`config.mk`:
```
export PLATFORM = asap7
export DESIGN_NAME = sample_spi_tx
export DESIGN_NICKNAME = d
export VERILOG_FILES = /design/src/rtl/sample_spi_tx.sv
export SDC_FILE = /design/constraint.sdc
export NUM_CORES = 1
export LEC_CHECK = 0
export BUFFER_PORTS_ARGS = -buffer_cell BUFx2_ASAP7_75t_R
export CORE_ASPECT_RATIO = 0.6
export CORE_MARGIN = 2
export CORE_UTILIZATION = 43
export CORNER = BC
export DETAILED_ROUTE_END_ITERATION = 12
export SLEW_MARGIN = 20
export SYNTH_ARGS = -nofsm -noshare
export SYNTH_HDL_FRONTEND = slang
export SYNTH_SLANG_ARGS = --single-unit
export TNS_END_PERCENT = 1
```
`constraint.sdc`:
```
# times in ps, capacitances in fF
create_clock -name clk -period 220 [get_ports clk]
set_input_delay 44 -clock clk [delete_from_list [all_inputs] [get_ports clk]]
set_output_delay 44 -clock clk [all_outputs]
set_load 0.5 [all_outputs]
```
`src/rtl/sample_spi_tx.sv`:
```
// SPI mode-0 slave transmitter: latches one sample on tfr_ready and shifts it
// out MSB-first on sdo, holding transmit high until the MCU closes the frame.
module sample_spi_tx #(
  parameter int DATA_W      = 16,
  parameter int SYNC_STAGES = 2
) (
  input  logic              clk,
  input  logic              reset,
  input  logic              tfr_ready,
  input  logic [DATA_W-1:0] sample_in,
  input  logic              sck,
  input  logic              cs_n,
  output logic              sdo,
  output logic              transmit,
  output logic              overrun,
  output logic              aborted
);

  localparam int CNT_W = $clog2(DATA_W + 1);
  localparam logic [CNT_W-1:0] CNT_MAX = CNT_W'(DATA_W);

  typedef enum logic [1:0] {IDLE, LOADED, SHIFT, DONE} state_t;

  state_t                  state, state_nxt;
  logic [DATA_W-1:0]       shreg, shreg_nxt;
  logic [CNT_W-1:0]        bitcnt, bitcnt_nxt;
  logic                    overrun_nxt, aborted_nxt;

  logic [SYNC_STAGES-1:0]  sck_sync, cs_sync;
  logic                    sck_q, cs_q;
  logic                    sck_s, cs_s;
  logic                    sck_rise, sck_fall, cs_rise, cs_fall;

  // Synchronizers reset to the bus idle level so no phantom edge follows reset.
  // NOTE: sequential state uses non-blocking assignments only, so every flop
  // samples the pre-edge value of its neighbours regardless of statement order.
  always_ff @(posedge clk or negedge reset) begin
    if (!reset) begin
      sck_sync <= '0;
      cs_sync  <= '1;
      sck_q    <= 1'b0;
      cs_q     <= 1'b1;
    end else begin
      sck_sync <= {sck_sync[SYNC_STAGES-2:0], sck};
      cs_sync  <= {cs_sync[SYNC_STAGES-2:0], cs_n};
      sck_q    <= sck_s;
      cs_q     <= cs_s;
    end
  end

  assign sck_s    = sck_sync[SYNC_STAGES-1];
  assign cs_s     = cs_sync[SYNC_STAGES-1];
  assign sck_rise =  sck_s & ~sck_q;
  assign sck_fall = ~sck_s &  sck_q;
  assign cs_rise  =  cs_s  & ~cs_q;
  assign cs_fall  = ~cs_s  &  cs_q;

  always_ff @(posedge clk or negedge reset) begin
    if (!reset) begin
      state   <= IDLE;
      shreg   <= '0;
      bitcnt  <= '0;
      overrun <= 1'b0;
      aborted <= 1'b0;
    end else begin
      state   <= state_nxt;
      shreg   <= shreg_nxt;
      bitcnt  <= bitcnt_nxt;
      overrun <= overrun_nxt;
      aborted <= aborted_nxt;
    end
  end

  // NOTE: every signal gets its hold value first, so no path through the case
  // leaves one unassigned and no latch is inferred.
  always_comb begin
    state_nxt   = state;
    shreg_nxt   = shreg;
    bitcnt_nxt  = bitcnt;
    overrun_nxt = overrun;
    aborted_nxt = aborted;

    if (tfr_ready && state != IDLE)
      overrun_nxt = 1'b1;

    unique case (state)
      IDLE: begin
        if (tfr_ready) begin
          shreg_nxt   = sample_in;
          bitcnt_nxt  = '0;
          overrun_nxt = 1'b0;
          aborted_nxt = 1'b0;
          state_nxt   = LOADED;
        end
      end
      LOADED: begin
        // Any SCK edge coinciding with the cs_n fall is deliberately dropped.
        if (cs_fall)
          state_nxt = SHIFT;
      end
      SHIFT: begin
        if (cs_rise) begin
          if (bitcnt < CNT_MAX)
            aborted_nxt = 1'b1;
          shreg_nxt  = '0;
          bitcnt_nxt = '0;
          state_nxt  = IDLE;
        end else if (sck_rise) begin
          if (bitcnt < CNT_MAX)
            bitcnt_nxt = bitcnt + CNT_W'(1);
          if (bitcnt >= CNT_MAX - CNT_W'(1))
            state_nxt = DONE;
        end else if (sck_fall && bitcnt < CNT_MAX) begin
          shreg_nxt = {shreg[DATA_W-2:0], 1'b0};
        end
      end
      DONE: begin
        if (cs_rise) begin
          shreg_nxt  = '0;
          bitcnt_nxt = '0;
          state_nxt  = IDLE;
        end
      end
      default: state_nxt = IDLE;
    endcase
  end

  // Both outputs decode the state register, so reset clears them asynchronously.
  assign transmit = (state != IDLE);
  assign sdo      = (state == LOADED || state == SHIFT) ? shreg[DATA_W-1] : 1'b0;

endmodule
```
`asap7_excerpts/config.mk`:
```
# Excerpt of asap7/config.mk
# The design's config.mk overrides what is set with ?=.
export DONT_USE_CELLS          = *x1p*_ASAP7* *xp*_ASAP7*
export DONT_USE_CELLS          += SDF* ICG*
export IO_PLACER_H             ?= M4
export IO_PLACER_V             ?= M5
export PLACE_DENSITY ?= 0.60
export MIN_ROUTING_LAYER       ?= M2
export MIN_CLK_ROUTING_LAYER   ?= M4
export MAX_ROUTING_LAYER       ?= M7
```
`asap7_excerpts/tech.lef`:
```
# Excerpt of asap7/lef/asap7_tech_1x_201209.lef
LAYER M1
  TYPE ROUTING ;
  DIRECTION VERTICAL ;
  PITCH 0.036 ;
  WIDTH 0.018 ;
END M1
LAYER M2
  TYPE ROUTING ;
  DIRECTION HORIZONTAL ;
  WIDTH 0.018 ;
  PITCH 0.045 0.036 ;
END M2
LAYER M3
  TYPE ROUTING ;
  DIRECTION VERTICAL ;
  PITCH 0.036 ;
  WIDTH 0.018 ;
END M3
LAYER M4
  TYPE ROUTING ;
  DIRECTION HORIZONTAL ;
  PITCH 0.048 ;
  WIDTH 0.024 ;
END M4
LAYER M5
  TYPE ROUTING ;
  DIRECTION VERTICAL ;
  PITCH 0.048 ;
  WIDTH 0.024 ;
END M5
LAYER M6
  TYPE ROUTING ;
  DIRECTION HORIZONTAL ;
  PITCH 0.064 ;
  WIDTH 0.032 ;
END M6
LAYER M7
  TYPE ROUTING ;
  DIRECTION VERTICAL ;
  PITCH 0.064 ;
  WIDTH 0.032 ;
  TYPE ROUTING ;
  DIRECTION VERTICAL ;
END M7
# Excerpt of asap7/lef/asap7sc7p5t_28_R_1x_220121a.lef
SITE asap7sc7p5t
  CLASS CORE ;
  SIZE 0.054 BY 0.270 ;
END asap7sc7p5t
```
`asap7_excerpts/setRC.tcl`:
```
# Excerpt of asap7/setRC.tcl
# Resistance in kohm and capacitance in fF, per um of wire. Final timing uses extracted values instead.
set_layer_rc -layer M2 -resistance 4.62311E-02 -capacitance 1.84542E-01
set_layer_rc -layer M3 -resistance 3.63251E-02 -capacitance 1.53955E-01
set_layer_rc -layer M4 -resistance 2.03083E-02 -capacitance 1.89434E-01
set_layer_rc -layer M5 -resistance 1.93005E-02 -capacitance 1.71593E-01
set_layer_rc -layer M6 -resistance 1.18619E-02 -capacitance 1.76146E-01
set_layer_rc -layer M7 -resistance 1.25311E-02 -capacitance 1.47030E-01
set_wire_rc -signal -resistance 3.23151E-02 -capacitance 1.73323E-01
set_wire_rc -clock -resistance 5.13971E-02 -capacitance 1.44549E-01
```
`asap7_excerpts/cells.lib`:
```
/* Excerpt of the cell library that the flow read, with its values unchanged. Cells: for some kinds
   of gate, the type with the most total area after synthesis of run 1. It also covers part of the
   worst setup path after synthesis of run 1. Delay tables are given for some arcs of that path. Of
   an arc's conditions, only those that set its delay on the path are kept. Further tables are
   examples, with their first few index points only. All files have the units and conditions of the
   first. Everything else is left out. */
/* asap7/lib/NLDM/asap7sc7p5t_AO_RVT_FF_nldm_211120.lib.gz */
library (asap7sc7p5t_AO_RVT_FF_nldm_211120) {
  delay_model : table_lookup;
  capacitive_load_unit (1,ff);
  leakage_power_unit : "1pW";
  time_unit : "1ps";
  voltage_unit : "1V";
  nom_temperature : 0;
  nom_voltage : 0.77;
  operating_conditions (PVT_0P77V_0C) {
    process : 1;
    temperature : 0;
    voltage : 0.77;
  }
  cell (AO22x1_ASAP7_75t_R) {
    area : 0.13122;
    leakage_power () {
      value : 71.8776;
    }
    pin (Y) {
      direction : output;
      function : "(A1 * A2) + (B1 * B2)";
    }
    pin (A1) {
      direction : input;
      capacitance : 0.415121;
    }
    pin (A2) {
      direction : input;
      capacitance : 0.451093;
    }
    pin (B1) {
      direction : input;
      capacitance : 0.439486;
    }
    pin (B2) {
      direction : input;
      capacitance : 0.466129;
    }
  }
}
/* asap7/lib/NLDM/asap7sc7p5t_INVBUF_RVT_FF_nldm_220122.lib.gz */
library (asap7sc7p5t_INVBUF_RVT_FF_nldm_211120) {
  lu_table_template (delay_template_7x7_x1) {
    variable_1 : input_net_transition;
    variable_2 : total_output_net_capacitance;
  }
  cell (BUFx6f_ASAP7_75t_R) {
    area : 0.1458;
    pin (Y) {
      direction : output;
      function : "A";
      timing () {
        related_pin : "A";
        timing_sense : positive_unate;
        timing_type : combinational;
        cell_fall (delay_template_7x7_x1) {
          index_1 ("5, 10, 20, 40, 80, 160, 320");
          index_2 ("2.88, 5.76, 11.52, 23.04, 46.08, 92.16, 184.32");
          values ( \
            "11.6621, 13.293, 16.0337, 20.8956, 30.1405, 48.369, 84.7359", \
            "13.3651, 14.9841, 17.745, 22.5971, 31.841, 50.0699, 86.4332", \
            "16.4406, 18.0847, 20.795, 25.6444, 34.9128, 53.1437, 89.5148", \
            "20.8547, 22.59, 25.426, 30.38, 39.6808, 57.9089, 94.2168", \
            "27.0463, 28.9333, 31.9833, 37.1106, 46.4456, 64.7215, 101.006", \
            "35.7222, 37.8226, 41.1084, 46.4533, 55.8543, 74.0139, 110.301", \
            "48.2373, 50.5824, 54.2681, 60.1279, 69.7688, 87.9994, 124.265" \
          );
        }
      }
    }
    pin (A) {
      direction : input;
      capacitance : 1.33316;
    }
  }
}
/* asap7/lib/NLDM/asap7sc7p5t_OA_RVT_FF_nldm_211120.lib.gz */
library (asap7sc7p5t_OA_RVT_FF_nldm_211120) {
  lu_table_template (delay_template_7x7_x1) {
    variable_1 : input_net_transition;
    variable_2 : total_output_net_capacitance;
  }
  cell (OA21x2_ASAP7_75t_R) {
    area : 0.10206;
    pin (Y) {
      direction : output;
      function : "(A1 * B) + (A2 * B)";
      timing () {
        related_pin : "B";
        timing_sense : positive_unate;
        timing_type : combinational;
        when : "(A1 * !A2)";
        cell_rise (delay_template_7x7_x1) {
          index_1 ("5, 10, 20, 40, 80, 160, 320");
          index_2 ("1.44, 2.88, 5.76, 11.52, 23.04, 46.08, 92.16");
          values ( \
            "16.2206, 18.7715, 23.1502, 31.1067, 46.4611, 76.8978, 137.659", \
            "17.1387, 19.688, 24.067, 32.0298, 47.3849, 77.8255, 138.587", \
            "18.9316, 21.4773, 25.8598, 33.8223, 49.1643, 79.6105, 140.368", \
            "21.713, 24.3251, 28.7729, 36.8195, 52.1936, 82.6403, 143.418", \
            "25.7161, 28.3808, 32.8934, 40.9589, 56.4464, 86.9932, 147.727", \
            "31.0501, 33.8855, 38.5195, 46.6284, 62.1785, 92.6434, 153.608", \
            "37.5161, 40.666, 45.6937, 54.1401, 69.7116, 100.244, 161.192" \
          );
        }
      }
    }
    pin (A1) {
      direction : input;
      capacitance : 0.618357;
    }
    pin (A2) {
      direction : input;
      capacitance : 0.64849;
    }
    pin (B) {
      direction : input;
      capacitance : 0.636321;
    }
  }
}
/* asap7/lib/NLDM/asap7sc7p5t_SIMPLE_RVT_FF_nldm_211120.lib.gz */
library (asap7sc7p5t_SIMPLE_RVT_FF_nldm_250407) {
  lu_table_template (delay_template_7x7) {
    variable_1 : input_net_transition;
    variable_2 : total_output_net_capacitance;
  }
  cell (NAND2x1_ASAP7_75t_R) {
    area : 0.08748;
    cell_leakage_power : 73.0228;
    leakage_power () {
      value : 73.0228;
    }
    pin (Y) {
      direction : output;
      function : "(!A) + (!B)";
      timing () {
        related_pin : "B";
        timing_sense : negative_unate;
        timing_type : combinational;
        cell_rise (delay_template_7x7) {
          index_1 ("5, 10, 20, 40, 80, 160, 320");
          index_2 ("0.72, 1.44, 2.88, 5.76, 11.52, 23.04, 46.08");
          values ( \
            "6.22961, 8.31209, 12.2772, 19.9626, 35.14, 65.3641, 125.764", \
            "7.80387, 9.91639, 13.8902, 21.6295, 36.8554, 67.1283, 127.512", \
            "10.0462, 12.84, 17.2648, 25.0184, 40.2995, 70.6058, 131.058", \
            "13.3297, 16.99, 22.7989, 31.8865, 47.2529, 77.6117, 138.115", \
            "18.2496, 23.0692, 30.6842, 42.7136, 61.0688, 91.7357, 152.261", \
            "25.8527, 32.0535, 42.1948, 58.0262, 82.2779, 119.461, 180.477", \
            "38.1517, 46.3585, 59.5284, 80.5217, 112.785, 161.697, 236.168" \
          );
        }
      }
    }
    pin (A) {
      direction : input;
      capacitance : 1.07898;
    }
    pin (B) {
      direction : input;
      capacitance : 1.08055;
    }
  }
}
/* asap7/lib/NLDM/asap7sc7p5t_SEQ_RVT_FF_nldm_220123.lib */
library (asap7sc7p5t_SEQ_RVT_FF_nldm_220123) {
  power_lut_template (passive_power_template_7x1) {
    variable_1 : input_transition_time;
  }
  cell (DFFASRHQNx1_ASAP7_75t_R) {
    area : 0.37908;
    leakage_power () {
      value : 190.671;
    }
    pin (QN) {
      direction : output;
      function : "IQN";
    }
    pin (CLK) {
      direction : input;
      capacitance : 0.503152;
      internal_power () {
        when : "(!D * !RESETN * !SETN * !QN)";
        rise_power (passive_power_template_7x1) {
          index_1 ("5, 10");
          values ( \
            "0.3345, 0.32966" \
          );
        }
      }
    }
    pin (D) {
      direction : input;
      capacitance : 0.623429;
    }
    pin (RESETN) {
      direction : input;
      capacitance : 0.802909;
    }
    pin (SETN) {
      direction : input;
      capacitance : 1.16446;
    }
    ff (IQN,IQNN) {
      clear : "!SETN";
      clocked_on : "CLK";
      next_state : "!D";
      preset : "!RESETN";
    }
  }
}
```
* Cells and area after synthesis of run 1, for the excerpt's cell types
Instances and area:
- DFFASRHQNx1 | count 31, area of all instances 11.751 um^2
- NAND2x1 | count 25, area of all instances 2.187 um^2
- AO22x1 | count 15, area of all instances 1.968 um^2
- OA21x2 | count 16, area of all instances 1.633 um^2
- BUFx6f | count 3, area of all instances 0.437 um^2
- types not in the excerpt (18) | count 77, area of all instances 5.861 um^2
- total | count 167, area of all instances 23.838 um^2

* Worst setup path after synthesis of run 1, arc by arc
Ideal clock, no wire load.
Launch: path kind reg2reg, launch clock arrival 0.0 ps
Arcs:
- DFFASRHQNx1 | arc CLK->QN, edges rise->fall, input transition 0.0 ps, fanout 1, load 1.33 fF, cell delay 38.3 ps
- BUFx6f | arc A->Y, edges fall->fall, input transition 18.3 ps, fanout 8, load 5.96 fF, cell delay 17.7 ps
- OA211x2 | arc C->Y, edges fall->fall, input transition 8.8 ps, fanout 6, load 4.02 fF, cell delay 33.0 ps
- AO22x2 | arc A1->Y, edges fall->fall, input transition 17.6 ps, fanout 5, load 5.52 fF, cell delay 28.6 ps
- BUFx6f | arc A->Y, edges fall->fall, input transition 18.3 ps, fanout 10, load 10.81 fF, cell delay 19.9 ps
- NAND2x1 | arc B->Y, edges fall->rise, input transition 12.8 ps, fanout 1, load 0.64 fF, cell delay 8.2 ps
- OA21x2 | arc B->Y, edges rise->rise, input transition 12.9 ps, fanout 1, load 0.62 fF, cell delay 16.2 ps
End of the path: arrival time 161.9 ps, required time 205.3 ps, slack 43.4 ps

==> flow_summary.yaml, run 1 <==
die:
  die_h_um: 9.77
  start_util_pct: 46.2
  fp.coreArea_um2: 51.6
  num_rows: 20
  die_area_um2: 133
  die_w_um: 13.6
  ios: 25
timing:
  tightest_slew_ps: 107
  slew_viol_final: 0
  setup_tns_ps: 0
  setup_ws_ps: 13.3
  rsz0062_at_grt: "no"
  hold_viol: 0
  fmax_mhz: 4840
  timing.final.crit_share_pct: 93.9
  period_minus_slack_ps: 207
  skew_ps: 3.57
  relSlewSlack_pct: 66.6
  setup_viol: 0
synth:
  yosysMostFrequentCell: "INVx1"
  synth-seq-cells: 31
  avgSynthCellArea_um2: 0.143
  mappedNetlistArea_um2: 23.8
  synth-seq-area-share_pct: 49.3
  yosysTopAreaCellShare_pct: 49.3
  yosysUniqueCellTypes: 23
  synthArstFlopShare_pct: 100
  yosys_warnings: 1
  synth_common_cells: "32 x INVx1, 31 x DFFASRHQNx1, 25 x NAND2x1"
  syn_inst: 167
  synthFlopType: "DFFASRHQNx1"
  synth_area_leaders: "DFFASRHQNx1 49%, NAND2x1 9.2%, AO22x1 8.3%"
  synth_top_cell_by_area: "DFFASRHQNx1"
clocking:
  insertion_delay_ps: 37
  cts_tree: "done"
  post_cts_resized: 0
  cts_made_buffers: 5
  cts_num_sinks: 31
  cts-root-buf: "BUFx2"
  htree_levels: 2
  cts_max_path_buffers: 2
  clk_pin_slew_ps: 22
  postCtsHoldBufs: 0
  postCtsSetupBuffers: 0
drt:
  first_pass_iters: 3
  vias: 1642
  wl_per_cell_um: 1.67
  drc: 0
  routed_wl_um: 443
  drtIter0Drc: 98
  vias_per_cell: 6.20
  drtAntennaViolNets: 0
finish:
  antennaDiodeCount: 0
  synthToLayoutAreaGrowth_pct: 19.2
  drive_gt1_share_pct: 26.2
  seq_area_um2: 11.8
  fillCellCount: 299
  nets: 245
  multi_input_area_um2: 9.75
  final_util_pct: 55.1
critical_path:
  critPathMaxFanout: 7
  path_class: "register to output pin"
  crit_path_end_kind: "output pin"
  startpoint_type: "register"
  worstPathRequired_ps: 176
  r2r_start: "state[0]$_DFFE_PN0P_"
  startpoint: "state[1]$_DFFE_PN0P_"
  cp.arrival_ps: 163
outcome:
  status: "complete, no violations"
power:
  peakVddDrop_v: 0.0106
  leakage_nw: 12.2
  power.density_nw_per_um2: 35300
job:
  cap_violations: 0
global_route:
  grt_max_degree: 33
  grt_pass1_wl_um: 705
  gr-total-overflow: 0
  grt_usage_pct: 4.12
  grt_pass1_vias: 1432
placed_design:
  dp_slack_ps: 20.3
  place.gp.congestion: 0.547
  place.detailed.hpwl_um: 326
  io_buffer_count: 24
min_path:
  hold_class: "input pin to register"
  min_from: "sck"
-- path summary, 6_finish.rpt --
| path | endpoint | slack (ps) | cells after the start |
|---|---|---|---|
| max | sdo | 13 | 4 |
| min | sck_sync[0]$_DFF_PN0_ | 4 | 1 |
| max reg2reg | shreg[8]$_DFFE_PN0P_ | 14 | 5 |
| min reg2reg | sck_sync[1]$_DFF_PN0_ | 31 | 1 |
| max in group asynchronous | cs_q$_DFF_PN1_ | 150 | 1 |
| min in group asynchronous | sck_sync[0]$_DFF_PN0_ | 22 | 1 |
-- cells by family (layout without fill, tap and decap cells) --
group | Yosys count | after routing | share of synthesized area [%]
AND/OR/NAND/NOR | 42 | 42 | 15.6
other | 1 | 31 | 0.183
XOR/XNOR | 1 | 1 | 0.673
AO/OA/AOI/OAI | 51 | 51 | 24.6
flip-flops | 31 | 31 | 49.3
buffers and inverters | 41 | 69 | 9.60
-- sequential cells by signal (all words and copies together), names as in the netlist --
| register | cells |
|---|---|
| overrun | 1 |
| cs_q | 1 |
| aborted | 1 |
| sck_q | 1 |
| bitcnt | 5 |
| state | 2 |
| cs_sync | 2 |
| sck_sync | 2 |
| shreg | 16 |
-- through the flow --
stage	power, mW	instances	hold WS [ps]	instance area (um2)
final	1.00	265	3.59	28.4
after global routing	1.04	265	1.00	28.4
after CTS	1.01	265	3.10	28.4
after detailed placement	0.866	257	31.5	27.7
after global placement	0.856	257	31.1	27.7
after floorplan	0.814	197	18.2	25.2
-- cell type report --
type / instances / share of cell area, %
sequential: 31 / 41.4
multi-input combinational: 94 / 34.3
timing repair buffer: 29 / 7.90
inverter: 32 / 4.93
tie: 31 / 4.77
tap: 40 / 4.10
clock buffer: 8 / 2.62
-- power breakdown --
group	internal (mW)	total [mW]	switching, mW	leakage [nW]
combinational	0.246	0.480	0.234	8.08
sequential	0.310	0.378	0.0680	3.61
clock	0.0725	0.145	0.0724	0.533
-- worst max-delay path, cell delays in order, from the launching register on --
cell and delay (ps):
DFFASRHQNx1 56, BUFx3 23, XNOR2x2 26, NOR2x1 7, BUFx2 13
-- metal layers --
| metal | vias up | global-route usage, % | wire (um) |
|---|---|---|---|
| M7 | - | 0 | 0 |
| M6 | 0 | 0 | 0 |
| M5 | 0 | 1.58 | 21 |
| M4 | 20 | 2.25 | 49 |
| M3 | 87 | 6.06 | 168 |
| M2 | 906 | 10.7 | 202 |
| M1 | 629 | - | - |
-- cell usage in the layout (no fill, tap or decap), types with 2 or more instances in the layout --
master / n
AO32x1: 2
BUFx2: 31
AO21x1: 8
NAND2x1: 25
OR3x1: 7
DFFASRHQNx1: 31
AO22x1: 15
INVx1: 32
OR2x2: 2
BUFx3: 4
NOR2x1: 4
OA21x2: 16
TIEHIx1: 31
OR4x1: 2
OAI21x1: 6
Note: power is estimated with default switching activity, not from simulation.
==> run 2: changes to the inputs <==
--- a/config.mk
+++ b/config.mk
@@ -11,6 +11,7 @@
 export CORE_UTILIZATION = 43
 export CORNER = BC
 export DETAILED_ROUTE_END_ITERATION = 12
+export PLACE_DENSITY = 0.66
 export SLEW_MARGIN = 20
 export SYNTH_ARGS = -nofsm -noshare
 export SYNTH_HDL_FRONTEND = slang
==> constraint.sdc (replaced) <==
# times in ps, capacitances in fF
create_clock -name clk -period 170 [get_ports clk]
set_input_delay 34 -clock clk [delete_from_list [all_inputs] [get_ports clk]]
set_output_delay 34 -clock clk [all_outputs]
set_load 0.5 [all_outputs]
==> flow_summary.yaml, run 2 (same netlist as run 1, synthesis figures left out) <==
clocking:
  cts_tree: "done"
  htree_levels: 2
  cts-root-buf: "BUFx2"
  cts_num_sinks: 31
  cts_max_path_buffers: 2
  cts_made_buffers: 5
  insertion_delay_ps: 37
  clk_pin_slew_ps: 23
power:
  power.density_nw_per_um2: 45800
  p_sw_mw: 0.508
  leakage_nw: 14.5
  p_comb_share_pct: 52.9
  switching_share_pct: 36.3
  p_clk_share_pct: 13.2
  power_frac_seq_pct: 33.8
  peakVddDrop_v: 0.0147
  intPower_mw: 0.891
drt:
  wl_per_cell_um: 1.58
  first_pass_iters: 4
  drc: 0
  dr_wl_m4_um: 53
  m2Wirelength_um: 196
  routed_wl_um: 454
  drtIter0Drc: 57
  vias_per_cell: 6.06
  vias: 1745
  dr.max_layer_used: "M5"
  wl_m3_um: 186
  drtAntennaViolNets: 0
timing:
  setup_viol: 23
  timing.final.crit_share_pct: 108
  tightest_slew_ps: 77.5
  whs_ps: 0.324
  relSlewSlack_pct: 75.8
  fmax_mhz: 5450
  slew_viol_final: 0
  period_minus_slack_ps: 183
  hold_viol: 0
  setup_ws_ps: -13.4
  skew_ps: 3.68
  setup_tns_ps: -219
  rsz0062_at_grt: "yes"
die:
  num_rows: 20
  ios: 25
  die_w_um: 13.6
  fp.coreArea_um2: 51.6
  start_util_pct: 46.2
  die_h_um: 9.77
  die_area_um2: 133
outcome:
  status: "complete, but fails checks"
  violations: "setup timing"
global_route:
  grt_usage_pct: 4.29
  gr-total-overflow: 0
  grt_max_degree: 22
  grt_pass1_vias: 1566
  grt_pass1_wl_um: 753
critical_path:
  crit_path_end_kind: "register"
  rrSetupSlack_ps: -13
  worstPathRequired_ps: 193
  startpoint_type: "register"
  worstPathCellList: "INVx1 -> OA211x2 -> AO22x2 -> BUFx6f -> NAND2x1 -> OA21x2"
  critPathMaxStageDelay_ps: 50
  critPathMaxFanout: 16
  path_class: "register to register"
  cp.arrival_ps: 207
  cp_slowest_cell: "DFFASRHQNx1"
finish:
  synthToLayoutAreaGrowth_pct: 28.1
  final_cell_mix: "32 x INVx1, 32 x BUFx2, 31 x DFFASRHQNx1, 31 x TIEHIx1, 25 x BUFx3"
  final_util_pct: 59.2
  top_regs: "shreg (16), bitcnt (5)"
  largest_reg_flops: 16
  drive_gt1_share_pct: 33.5
  nets: 268
  regMostFlops: "shreg"
  antennaDiodeCount: 0
  fin_area_um2: 30.5
placed_design:
  place.gp.congestion: 0.556
  io_buffer_count: 24
  place.detailed.hpwl_um: 347
  dpl-instance-area_um2: 29.2
job:
  cap_violations: 0
min_path:
  hold_class: "input pin to asynchronous set/reset pin"
-- run 2: cell count changes in the layout (fill, tap and decap cells not counted) --
| cell | change |
|---|---|
| BUFx6f | +1 |
| NAND2x2 | +1 |
| NAND2x1 | -1 |
| BUFx3 | +21 |
| BUFx2 | +1 |
-- run 2: metrics by stage --
stage	total power, mW	setup WS, ps	instances
2_1_floorplan	1.05	-5.89	197
3_3_place_gp	1.16	-2.99	274
3_5_place_dp	1.18	-6.03	274
4_1_cts	1.40	-12.4	288
5_1_grt	1.45	-16.8	288
6_report	1.40	-13.4	288
-- run 2: worst paths after layout --
check / startpoint / endpoint / cells after the start
worst max-delay path: state[1]$_DFFE_PN0P_ / shreg[7]$_DFFE_PN0P_ / 6
worst min-delay path: reset / shreg[3]$_DFFE_PN0P_ / 1
worst max register to register: state[1]$_DFFE_PN0P_ / shreg[7]$_DFFE_PN0P_ / 6
worst min register to register: cs_sync[0]$_DFF_PN1_ / cs_sync[1]$_DFF_PN1_ / 1
max in group asynchronous: reset / shreg[7]$_DFFE_PN0P_ / 2
min in group clk: sck / sck_sync[0]$_DFF_PN0_ / 2
-- run 2: power by group through the flow --
stage,sequential (mW),combinational (mW),clock [mW]
2_1_floorplan,0.474,0.579,0
3_3_place_gp,0.482,0.683,0
3_5_place_dp,0.483,0.694,0
4_1_cts,0.474,0.743,0.187
5_1_grt,0.480,0.776,0.195
6_report,0.473,0.741,0.185
-- run 2: repair_timing --
item	CTS	global route
endpoints found under the hold margin	2	0
hold buffers	2	0
setup buffers	4	0
gates resized for setup	4	0
pin swaps	3	1
setup endpoints to repair	24	24
-- run 2: layer usage --
layer / track usage, % / up-vias
M1: - / 675
M7: 0 / -
M6: 0 / 0
M3: 6.79 / 100
M2: 11.2 / 956
M4: 1.97 / 14
M5: 1.30 / 0
-- run 2: layout make-up --
cell class / instances / area (um2)
timing repair buffer: 52 / 4.30
sequential: 31 / 11.8
clock buffer: 8 / 0.744
tie: 31 / 1.36
multi-input combinational: 94 / 9.81
fill: 286 / 21.1
inverter: 32 / 1.40
tap: 40 / 1.17
-- run 2: critical path: cells and delay by family, from the launching register on --
kind,cells,cell delay (ps)
compound gates,3,76
buf+inv,2,28
flops,1,50
simple gates,1,11
==> run 3: changes to the inputs <==
--- a/config.mk
+++ b/config.mk
@@ -12,6 +12,7 @@
 export CORNER = BC
 export DETAILED_ROUTE_END_ITERATION = 12
 export PLACE_DENSITY = 0.66
+export SKIP_CTS_REPAIR_TIMING = 1
 export SLEW_MARGIN = 20
 export SYNTH_ARGS = -nofsm -noshare
 export SYNTH_HDL_FRONTEND = slang
==> flow_summary.yaml, run 3 (same netlist as run 1, synthesis figures left out) <==
drt:
  wl_per_cell_um: 1.60
  dr_wl_m4_um: 52
  routed_wl_um: 470
  first_pass_iters: 4
  wl_m3_um: 195
  drtIter0Drc: 64
  vias: 1760
  drc: 0
  drtAntennaViolNets: 0
  vias_per_cell: 5.99
  m2Wirelength_um: 205
power:
  power.density_nw_per_um2: 46500
  leakage_nw: 15.2
  p_sw_mw: 0.520
  intPower_mw: 0.927
  p_comb_share_pct: 54.2
  peakVddDrop_v: 0.0150
  p_clk_share_pct: 12.8
  power_frac_seq_pct: 33.1
  switching_share_pct: 35.9
timing:
  setup_viol: 24
  relSlewSlack_pct: 75.7
  whs_ps: 0.634
  timing.final.crit_share_pct: 111
  hold_viol: 0
  setup_ws_ps: -18.5
  fmax_mhz: 5310
  slew_viol_final: 0
  tightest_slew_ps: 77.7
  setup_tns_ps: -303
  rsz0062_at_grt: "yes"
  period_minus_slack_ps: 188
  skew_ps: 2.88
finish:
  antennaDiodeCount: 0
  largest_reg_flops: 16
  fillCellCount: 296
  drive_gt1_share_pct: 35.0
  layout_commonest_cell: "BUFx2"
  regMostFlops: "shreg"
  top_regs: "shreg (16), bitcnt (5)"
  instances_no_fill: 294
  final_cell_mix: "33 x BUFx2, 32 x INVx1, 31 x DFFASRHQNx1, 31 x TIEHIx1, 29 x BUFx3"
  synthToLayoutAreaGrowth_pct: 30.5
  nets: 274
  fin_area_um2: 31.1
placed_design:
  dp_slack_ps: -6.03
  dpl-instance-area_um2: 29.2
  place.gp.congestion: 0.556
  place.detailed.hpwl_um: 347
  io_buffer_count: 24
  dp.cells: 274
die:
  ios: 25
  start_util_pct: 46.2
  die_h_um: 9.77
  num_rows: 20
  die_area_um2: 133
  die_w_um: 13.6
  fp.coreArea_um2: 51.6
critical_path:
  cp.arrival_ps: 212
  critPathMaxStageDelay_ps: 54
  worstPathRequired_ps: 193
  startpoint_type: "register"
  crit_path_end_kind: "register"
  cp_slowest_cell: "DFFASRHQNx1"
  worstPathCellList: "BUFx3 -> OR3x1 -> BUFx3 -> AOI22x1 -> AND4x1 -> OR3x1"
  path_class: "register to register"
  critPathMaxFanout: 6
global_route:
  grt_pass1_vias: 1545
  gr-total-overflow: 0
  grt_max_degree: 22
  grt_pass1_wl_um: 744
  grt_usage_pct: 4.24
clocking:
  cts_num_sinks: 31
  cts-root-buf: "BUFx2"
  insertion_delay_ps: 37
  clk_pin_slew_ps: 22
  cts_tree: "done"
  htree_levels: 2
  cts_made_buffers: 5
  cts_max_path_buffers: 2
min_path:
  hold_class: "input pin to asynchronous set/reset pin"
outcome:
  status: "complete, but fails checks"
  violations: "setup timing"
job:
  cap_violations: 0
-- run 3: cell types whose count changed in the layout (fill, tap and decap cells not counted) --
cell | previous run | this run
BUFx3 | 25 | 29
BUFx6f | 2 | 3
BUFx2 | 32 | 33
-- run 3: path summary, 6_finish.rpt --
| path | startpoint | end | slack [ps] | depth (start not counted) |
|---|---|---|---|---|
| worst max-delay path | state[1]$_DFFE_PN0P_ | bitcnt[3]$_DFFE_PN0P_ | -18 | 6 |
| worst min-delay path | reset | shreg[3]$_DFFE_PN0P_ | 0.6 | 1 |
| worst max register to register | state[1]$_DFFE_PN0P_ | bitcnt[3]$_DFFE_PN0P_ | -18 | 6 |
| worst min register to register | cs_sync[0]$_DFF_PN1_ | cs_sync[1]$_DFF_PN1_ | 32 | 1 |
| max in group asynchronous | reset | shreg[0]$_DFFE_PN0P_ | 108 | 2 |
| min in group clk | sck | sck_sync[0]$_DFF_PN0_ | 6 | 2 |
-- run 3: critical path: cells and delay by family, from the launching register on --
kind | cells | cell delay [ps]
compound gates | 1 | 23
buf+inv | 2 | 36
flops | 1 | 54
simple gates | 3 | 61
-- run 3: routing by layer --
layer,part of all wire [%],GRT usage [%],vias to the layer above
M7,0,0,-
M5,3.6,1.30,0
M2,44,11.0,961
M6,0,0,0
M3,41,6.70,98
M1,-,-,687
M4,11,2.03,14
-- run 3: power groups by stage --
| stage | clock, mW | combinational [mW] | sequential [mW] |
|---|---|---|---|
| final | 0.185 | 0.784 | 0.478 |
| after global routing | 0.195 | 0.820 | 0.485 |
| after CTS | 0.187 | 0.698 | 0.476 |
| after detailed placement | 0 | 0.694 | 0.483 |
| after global placement | 0 | 0.683 | 0.482 |
| after floorplan | 0 | 0.579 | 0.474 |
-- run 3: final cells by class --
cell class	instances	area (um2)	area share, %
well taps	40	1.17	3.75
clock buffers	8	0.744	2.39
flip-flops and latches	31	11.8	37.8
inverters	32	1.40	4.50
repair buffers	58	4.87	15.7
multi-input cells	94	9.81	31.6
tie cells	31	1.36	4.36
-- run 3: per-stage QoR --
| stage | total power, mW | utilization, % |
|---|---|---|
| 5_1_grt | 1.50 | 60.3 |
| 6_report | 1.45 | 60.3 |
| 3_5_place_dp | 1.18 | 56.5 |
| 3_3_place_gp | 1.16 | 56.5 |
| 2_1_floorplan | 1.05 | - |
| 4_1_cts | 1.36 | 57.9 |
